==> config.mk <==
export PLATFORM = ihp-sg13g2
export DESIGN_NAME = funprof_dump
export DESIGN_NICKNAME = d
export VERILOG_FILES = /design/src/rtl/funprof_dump.sv
export SDC_FILE = /design/constraint.sdc
export NUM_CORES = 1
export LEC_CHECK = 0
export ABC_AREA = 1
export BUFFER_PORTS_ARGS = -buffer_cell sg13g2_buf_2
export CORE_ASPECT_RATIO = 0.5
export CORE_MARGIN = 20
export CORE_UTILIZATION = 51
export DETAILED_ROUTE_END_ITERATION = 10
export GPL_TIMING_DRIVEN = 1
export PLACE_DENSITY = 0.81
export SLEW_MARGIN = 40
export SYNTH_ARGS = -nofsm -noshare
export SYNTH_HDL_FRONTEND = slang
export SYNTH_SLANG_ARGS = --single-unit
==> constraint.sdc <==
create_clock -name clk -period 1.4 [get_ports clk]
set_clock_uncertainty 0.1 [all_clocks]
set_input_delay 0.07 -clock clk [delete_from_list [all_inputs] [get_ports clk]]
set_output_delay 0.07 -clock clk [all_outputs]
set_load 0.005 [all_outputs]
==> src/rtl/funprof_dump.sv <==
// funprof_dump: reader side of the function-profiler counter bank.
// A single-cycle dump_req snapshots all NUM_CNT counters into a shadow file
// in one clock edge, then drains the snapshot one word per beat over a
// valid/ready stream (m_idx 0 .. NUM_CNT-1, m_last on the final word).
// The live counters keep running during the drain; the dump stays coherent
// to the snapshot cycle.
// Optional feature, macro FUNPROF_DUMP_CLEAR_EN: when defined, cnt_clr
// pulses for one cycle after the snapshot edge (read-and-clear profiling).
// When undefined, cnt_clr is tied 0.
module funprof_dump #(
  parameter int unsigned NUM_CNT = 8,
  parameter int unsigned CNT_W   = 32,
  parameter int unsigned IDX_W   = 6
) (
  input  logic                     clk,
  input  logic                     reset,
  input  logic [NUM_CNT*CNT_W-1:0] cnt_in,
  input  logic                     dump_req,
  output logic [CNT_W-1:0]         m_data,
  output logic [IDX_W-1:0]         m_idx,
  output logic                     m_valid,
  input  logic                     m_ready,
  output logic                     m_last,
  output logic                     busy,
  output logic                     dump_done,
  output logic                     cnt_clr
);

  localparam int unsigned       VEC_W    = NUM_CNT * CNT_W;
  localparam logic [IDX_W-1:0]  LAST_IDX = IDX_W'(NUM_CNT - 1);

  typedef enum logic [1:0] {
    IDLE = 2'd0,
    SEND = 2'd1,
    DONE = 2'd2
  } state_t;

  state_t             state;
  logic [VEC_W-1:0]   shadow;
  logic [IDX_W-1:0]   nxt_idx;
  logic [CNT_W-1:0]   nxt_data;
  logic               hs;

  // A beat transfers only while valid is up; ready alone means nothing.
  assign hs = m_valid & m_ready;

  // Next word to present: shadow entry at m_idx+1 (only used when not last).
  always_comb begin
    nxt_idx  = m_idx + IDX_W'(1);
    nxt_data = '0;
    for (int k = 0; k < NUM_CNT; k++) begin
      if (nxt_idx == IDX_W'(k)) begin
        nxt_data = shadow[k*CNT_W +: CNT_W];
      end
    end
  end

  // Snapshot / drain FSM with registered stream outputs.
  always_ff @(posedge clk) begin
    if (reset) begin
      state     <= IDLE;
      shadow    <= '0;
      m_data    <= '0;
      m_idx     <= '0;
      m_valid   <= 1'b0;
      m_last    <= 1'b0;
      busy      <= 1'b0;
      dump_done <= 1'b0;
    end else begin
      dump_done <= 1'b0;
      case (state)
        IDLE: begin
          if (dump_req) begin
            shadow  <= cnt_in;
            m_data  <= cnt_in[CNT_W-1:0];
            m_idx   <= '0;
            m_valid <= 1'b1;
            m_last  <= (LAST_IDX == '0);
            busy    <= 1'b1;
            state   <= SEND;
          end
        end
        SEND: begin
          // Outputs hold while stalled; they only move on a handshake.
          if (hs) begin
            if (m_idx == LAST_IDX) begin
              m_valid   <= 1'b0;
              m_last    <= 1'b0;
              busy      <= 1'b0;
              dump_done <= 1'b1;
              state     <= DONE;
            end else begin
              m_idx  <= nxt_idx;
              m_data <= nxt_data;
              m_last <= (nxt_idx == LAST_IDX);
            end
          end
        end
        DONE: begin
          state <= IDLE;
        end
        default: begin
          state   <= IDLE;
          m_valid <= 1'b0;
          m_last  <= 1'b0;
          busy    <= 1'b0;
        end
      endcase
    end
  end

`ifdef FUNPROF_DUMP_CLEAR_EN
  // Clear the live bank in the cycle after the snapshot edge.
  always_ff @(posedge clk) begin
    if (reset) begin
      cnt_clr <= 1'b0;
    end else begin
      cnt_clr <= (state == IDLE) && dump_req;
    end
  end
`else
  assign cnt_clr = 1'b0;
`endif

endmodule

==> impl_metrics.yaml, run 1 <==
status:
  status: "finished, violations left"
  violations: "negative setup slack"
placement:
  pre_cts_ws_ns: -0.284
  place_inst: 2707
  place.gp.congestion: 0.515
  dp_hpwl_um: 61800
  dpl-instance-area_sq_um: 35100
  io_buffer_count: 301
global_routing:
  gr-total-overflow: 0
  grt_pass1_wl_um: 142000
  grt_pass1_vias: 17600
  grt_max_degree: 9
  grt_util_all_layers_pct: 16.3
  antenna_found_initial: 0
synth:
  synth_area_leaders: "dfrbpq_1, a21oi_1, o21ai_1, nor2_1, inv_1"
  synth_common_cells: "dfrbpq_1, a21oi_1, inv_1"
  yosysMostFrequentCell: "dfrbpq_1"
  yosys.area.top_type: "dfrbpq_1"
  seq_area_frac_synth_pct: 51.7
  synth_seq_cells: 299
  ys.flop_type: "dfrbpq_1"
  synth_area_per_cell_sq_um: 14.6
  synthCells: 1937
  yosys_warnings: 1
  synth_cell_types: 27
  yosys.area.top_type_share_pct: 51.7
  netlist_area_sq_um: 28300
floorplanning:
  rows: 43
  start_util_pct: 52.4
  die_h_um: 207
  top_level_ports: 303
  die-area_sq_um: 77100
  core_area_sq_um: 54100
  fp.dieW_um: 373
  tapCellCount: 0
drt:
  drt_pass1_iterations: 5
  routed_wl_um: 110000
  routedWlPerCell_um: 36.2
  vias: 19900
  drc_errors: 0
  drt_iter0_drc: 2474
  postRouteAntennaNets: 0
  via_per_inst: 6.56
clocking:
  path_clk_slew_ns: 0.03
  cts_sinks: 299
  insertion_delay_ns: 0.28
  cts_tree: "done"
  clk_path_buf_depth: 3
  htreeDepth: 3
  clockRootBuffer: "buf_16"
  cts_inserted_buffers: 47
critical_path:
  worstReg2RegStart: "m_idx[1]"
  crit_path_start: "m_idx[1]"
  crit_required_ns: 1.43
  crit_arrival_ns: 1.89
  crit_path_end_kind: "flop"
  crit_type: "reg -> reg"
  worstSetupStartpointType: "flop"
  crit_fanout: 8
min_path:
  hp-class: "in -> reg"
  min-delay-start: "dump_req"
sta:
  rsz0062_at_grt: "true"
  min_period_over_period_pct: 133
  tightest_slew_ns: 0.336
  setup_viol: 33
  period_needed_ns: 1.87
  clock.fmax_mhz: 536
  slew_headroom_pct: 86.6
  setup_ws_ns: -0.465
  drv_fanout: 0
  slew_violations: 0
  finalHoldViolCount: 0
final_layout:
  final_cell_area_sq_um: 42500
  insertedDiodeCount: 0
  final-seq-area_sq_um: 14700
  layout-drive-gt1-share_pct: 23.8
  nNetsFinal: 3292
  multi_input_area_sq_um: 10900
  postLayoutCoreUtil_pct: 78.5
  final.fill_count: 1751
  syn_to_final_growth_pct: 49.9
  final_cells: 3033
power_and_ir_drop:
  ir_drop_uv: 28100
  powerDensity_nw_per_um2: 585
  leakage_nw: 1190
  power_w: 0.0248
flow_run:
  drv_cap: 0
## worst paths after layout
kind | endpoint | cells after the start | slack (ns)
min | state[1] | 4 | 0.07
min reg2reg | shadow[141] | 2 | 0.19
max | m_data[29] | 14 | -0.47
max reg2reg | m_data[29] | 14 | -0.47
## layer usage
metal   track usage [%]  up-vias  wire, um
Metal5          0.00886        -       637
Metal4             4.66      101     21300
Metal3             20.8     2299     38400
Metal2             42.6     9182     49400
Metal1                -     8317         -
## where the power goes
group	internal (W)	total (W)	switching (W)
sequential	0.0125	0.0128	0.000239
clock	0.00520	0.00808	0.00288
combinational	0.00172	0.00401	0.00229
total	0.0194	0.0248	0.00541
## state kept, by name (all words and copies together) (netlist names)
register,cells
busy,1
dump_done,1
m_data,32
m_idx,6
m_last,1
shadow,256
state,2
## cells by family (layout without fill, tap and decap cells)
group,count (synthesis),after routing,share of synthesized area [%]
xor+xnor,1,1,0.0513
simple gates,603,603,17.8
flops,299,299,51.7
other cells,2,300,0.0513
buf+inv,437,1235,10.8
compound gates,595,595,19.6
## repair_timing
| action | 4_1_cts | 5_1_grt |
|---|---|---|
| hold buffers | 258 | 0 |
| endpoints found under the setup margin | 38 | 49 |
| endpoints found under the hold margin | 285 | 0 |
| pin swaps | 37 | 46 |
| resized for setup | 57 | 82 |
| setup buffers | 10 | 32 |
## worst max-delay path, stage by stage (launching register included)
cell and delay [ns]:
dfrbpq_2 0.21, nand3_1 0.14, buf_4 0.12, nor2_2 0.07, nand3_1 0.15, nand2_2 0.09
nand3_1 0.16, buf_8 0.15, buf_16 0.09, buf_16 0.08, nor2_2 0.08, nor2_2 0.06
nand2_2 0.04, nand2_2 0.06, a21oi_2 0.09
## area by class of cell
type,count,share of cell area [%]
clock buffer,50,5.34
inverter,295,3.80
multi-input combinational,1199,25.7
sequential,299,34.5
tie,300,5.13
timing repair buffer,890,25.6
## placed cells by master (no fill, tap or decap), types with 32 or more instances in the layout
cell type	netlist	final
buf_2	15	349
buf_8	6	48
tiehi	1	299
nand2_1	137	102
buf_1	108	199
nor2_1	277	237
dlygate4sd3_1	0	258
dfrbpq_1	299	295
inv_1	291	290
nand3_1	33	33
o21ai_1	272	272
nor2_2	95	135
buf_16	6	62
a21oi_1	291	288
nand2_2	17	52
a21oi_2	29	32
## stage by stage
step	setup TNS [ns]	hold slack, ns
2_1_floorplan	-1.51	0.0928
3_3_place_gp	-4.73	0.175
3_5_place_dp	-7.43	0.177
4_1_cts	-5.17	0.0240
5_1_grt	-16.08	0.0269
6_report	-12.33	0.0664
No activity file was read; power rests on OpenSTA's default activity.
==> run 2, diff against run 1 <==
--- a/config.mk
+++ b/config.mk
@@ -5,14 +5,13 @@
 export SDC_FILE = /design/constraint.sdc
 export NUM_CORES = 1
 export LEC_CHECK = 0
-export ABC_AREA = 1
 export BUFFER_PORTS_ARGS = -buffer_cell sg13g2_buf_2
 export CORE_ASPECT_RATIO = 0.5
 export CORE_MARGIN = 20
 export CORE_UTILIZATION = 51
 export DETAILED_ROUTE_END_ITERATION = 10
 export GPL_TIMING_DRIVEN = 1
-export PLACE_DENSITY = 0.81
+export PLACE_DENSITY = 0.82
 export SLEW_MARGIN = 40
 export SYNTH_ARGS = -nofsm -noshare
 export SYNTH_HDL_FRONTEND = slang
==> run 2 against run 1 <==
Critical endpoint is now m_data[6]; worst setup slack improved by 0.17 ns; critical path depth fell by 5; largest power group unchanged; via count fell by 1.1%; worst hold slack improved by 0.059 ns; synthesized area fell by 4.8%; the flow still finishes with violations (negative setup slack); critical path type unchanged.
==> impl_metrics.yaml, run 2 <==
sta:
  clock.fmax_mhz: 591
  finalHoldViolCount: 0
  setup_ws_ns: -0.291
  slew_violations: 0
  period_needed_ns: 1.69
  rsz0062_at_grt: "true"
  tightest_slew_ns: 0.402
  slew_headroom_pct: 84.0
  min_period_over_period_pct: 121
  setup_viol: 49
  drv_fanout: 0
  fin_tns_setup_ns: -7.12
  whs_ns: 0.125
synth:
  synth_seq_cells: 299
  synth_cell_types: 37
  synth_compound_area_share_pct: 16.6
  yosys_warnings: 1
  synth_comb_area_leader: "simple AND/OR/NAND/NOR gates"
  synthCells: 1634
  synth_area_leaders: "dfrbpq_1, nand2_1, a21oi_1, a221oi_1, mux2_1"
  yosysMostFrequentCell: "nand2_1"
  yosys.area.top_type: "dfrbpq_1"
  synth_xor_area_share_pct: 0
  synthSimpleGateAreaFrac_pct: 19.8
  netlist_area_sq_um: 27000
  seq_area_frac_synth_pct: 54.3
  synth_common_cells: "nand2_1, dfrbpq_1, a21oi_1"
  synthMuxAreaShare_pct: 2.77
  ys.flop_type: "dfrbpq_1"
  yosys.area.top_type_share_pct: 54.3
  synth_area_per_cell_sq_um: 16.5
critical_path:
  crit_fanout: 8
  setup.worst_path.end: "m_data[6]"
  crit_type: "reg -> reg"
  rrSetupSlack_ns: -0.29
  crit_required_ns: 1.41
  worstSetupStartpointType: "flop"
  crit_arrival_ns: 1.70
  rr_worst_depth: 9
  worstReg2RegStart: "m_idx[0]"
  r2r-end: "m_data[6]"
  crit_path_start: "m_idx[0]"
  crit_path_end_kind: "flop"
drt:
  routed_wl_um: 115000
  routedWlPerCell_um: 42.3
  drc_errors: 0
  vias: 19700
  drt_iter0_drc: 3122
  via_per_inst: 7.24
  postRouteAntennaNets: 0
  drt_pass1_iterations: 5
floorplanning:
  core_area_sq_um: 51600
  die-area_sq_um: 74000
  start_util_pct: 52.3
  fp.dieW_um: 365
  top_level_ports: 303
  tapCellCount: 0
  die_h_um: 203
  rows: 42
clocking:
  htreeDepth: 3
  path_clk_slew_ns: 0.03
  cts_inserted_buffers: 47
  clockRootBuffer: "buf_16"
  cts_sinks: 299
  cts_tree: "done"
  clk_path_buf_depth: 3
  insertion_delay_ns: 0.28
final_layout:
  largest_register_ffs: 256
  syn_to_final_growth_pct: 50.9
  final-seq-area_sq_um: 14700
  nNetsFinal: 2977
  final.fill_count: 1541
  insertedDiodeCount: 0
  multi_input_area_sq_um: 10700
  largest_register: "shadow"
  top_regs: "shadow x256, m_data x32, m_idx x6"
  layout-drive-gt1-share_pct: 21.2
  layout_commonest_cell: "nand2_1"
  mostFrequentLayoutCells: "nand2_1, buf_2, tiehi, dfrbpq_1, a21oi_1"
power_and_ir_drop:
  ir_drop_uv: 10900
  powerDensity_nw_per_um2: 574
  leakage_nw: 1150
placement:
  io_buffer_count: 301
  place.gp.congestion: 0.515
  dp_hpwl_um: 61100
flow_run:
  drv_cap: 0
status:
  status: "finished, violations left"
  violations: "negative setup slack"
min_path:
  min-delay-start: "reset"
  hp-class: "in -> reg"
global_routing:
  grt_util_all_layers_pct: 17.0
  antenna_found_initial: 0
  grt_pass1_vias: 17200
  grt_max_degree: 9
  grt_pass1_wl_um: 142000
  gr-total-overflow: 0
==> run 2: cell count changes in the layout (fill, tap and decap cells not counted), sizes merged, moves of 13 or more <==
cell / change
a21oi: -28
a221oi: +64
a22oi: +32
and2: +14
inv: -290
mux2: +37
nand2: +375
nor2: -325
nor2b: +13
o21ai: -216
==> run 2: cell type report <==
cell class	instances	share of cell area (%)
clock buffer	50	5.57
inverter	5	0.0803
multi-input combinational	1173	26.4
sequential	299	36.0
tie	300	5.35
timing repair buffer	891	26.6
==> run 2: routing by layer <==
layer | vias up | GRT usage, % | wire length [um]
Metal1 | 7710 | - | -
Metal3 | 2715 | 22.3 | 40800
Metal4 | 209 | 4.66 | 24600
Metal2 | 9048 | 43.4 | 47900
Metal5 | - | 0.410 | 1550
==> run 2: power breakdown <==
group          switching (W)  internal (W)
clock network        0.00298       0.00520
registers           0.000315        0.0122
logic                0.00147       0.00115
==> run 2: worst min path at each step <==
stage | to | slack [ns] | depth (start not counted)
2_1_floorplan | shadow[0] | 0.08 | 2
3_3_place_gp | shadow[236] | 0.14 | 3
3_5_place_dp | shadow[71] | 0.14 | 3
4_1_cts | shadow[175] | 0.04 | 3
5_1_grt | shadow[175] | 0.11 | 3
6_report | shadow[175] | 0.12 | 3
==> run 2: kinds of logic after synthesis <==
group                  after synthesis
and+or+nand+nor                    687
AOI/OAI and AO/OA                  447
DFF                                299
buffers and inverters              160
muxes                               39
other                                2
==> run 2: metrics by stage <==
| stage | area [sq um] | setup slack, ns | std cells | power, W | utilization, % |
|---|---|---|---|---|---|
| final | 40700 | -0.291 | 2718 | 0.0234 | 78.9 |
| after global routing | 40700 | -0.295 | 2718 | 0.0236 | 78.9 |
| after CTS | 39500 | 0.000182 | 2685 | 0.0224 | 76.6 |
| after detailed placement | 32700 | -0.229 | 2355 | 0.0142 | 63.5 |
| after global placement | 32700 | -0.0883 | 2353 | 0.0142 | 63.4 |
| after floorplan | 29100 | 0.0965 | 1932 | 0.0133 | - |
==> run 2: worst max-delay path, cell delays in order, from the launching register on <==
cell	delay (ns)
dfrbpq_2	0.21
buf_8	0.09
nor2_2	0.14
buf_1	0.15
buf_8	0.11
buf_2	0.11
nand3_1	0.13
o21ai_1	0.14
a221oi_1	0.12
a221oi_1	0.20
==> run 2: timing repair <==
| action | 4_1_cts | 5_1_grt |
|---|---|---|
| endpoints found under the setup margin | 26 | 150 |
| hold buffers | 257 | 0 |
| hold endpoints to repair | 289 | 0 |
| pin swaps | 17 | 92 |
| setup buffers | 24 | 43 |
| resized for setup | 33 | 158 |
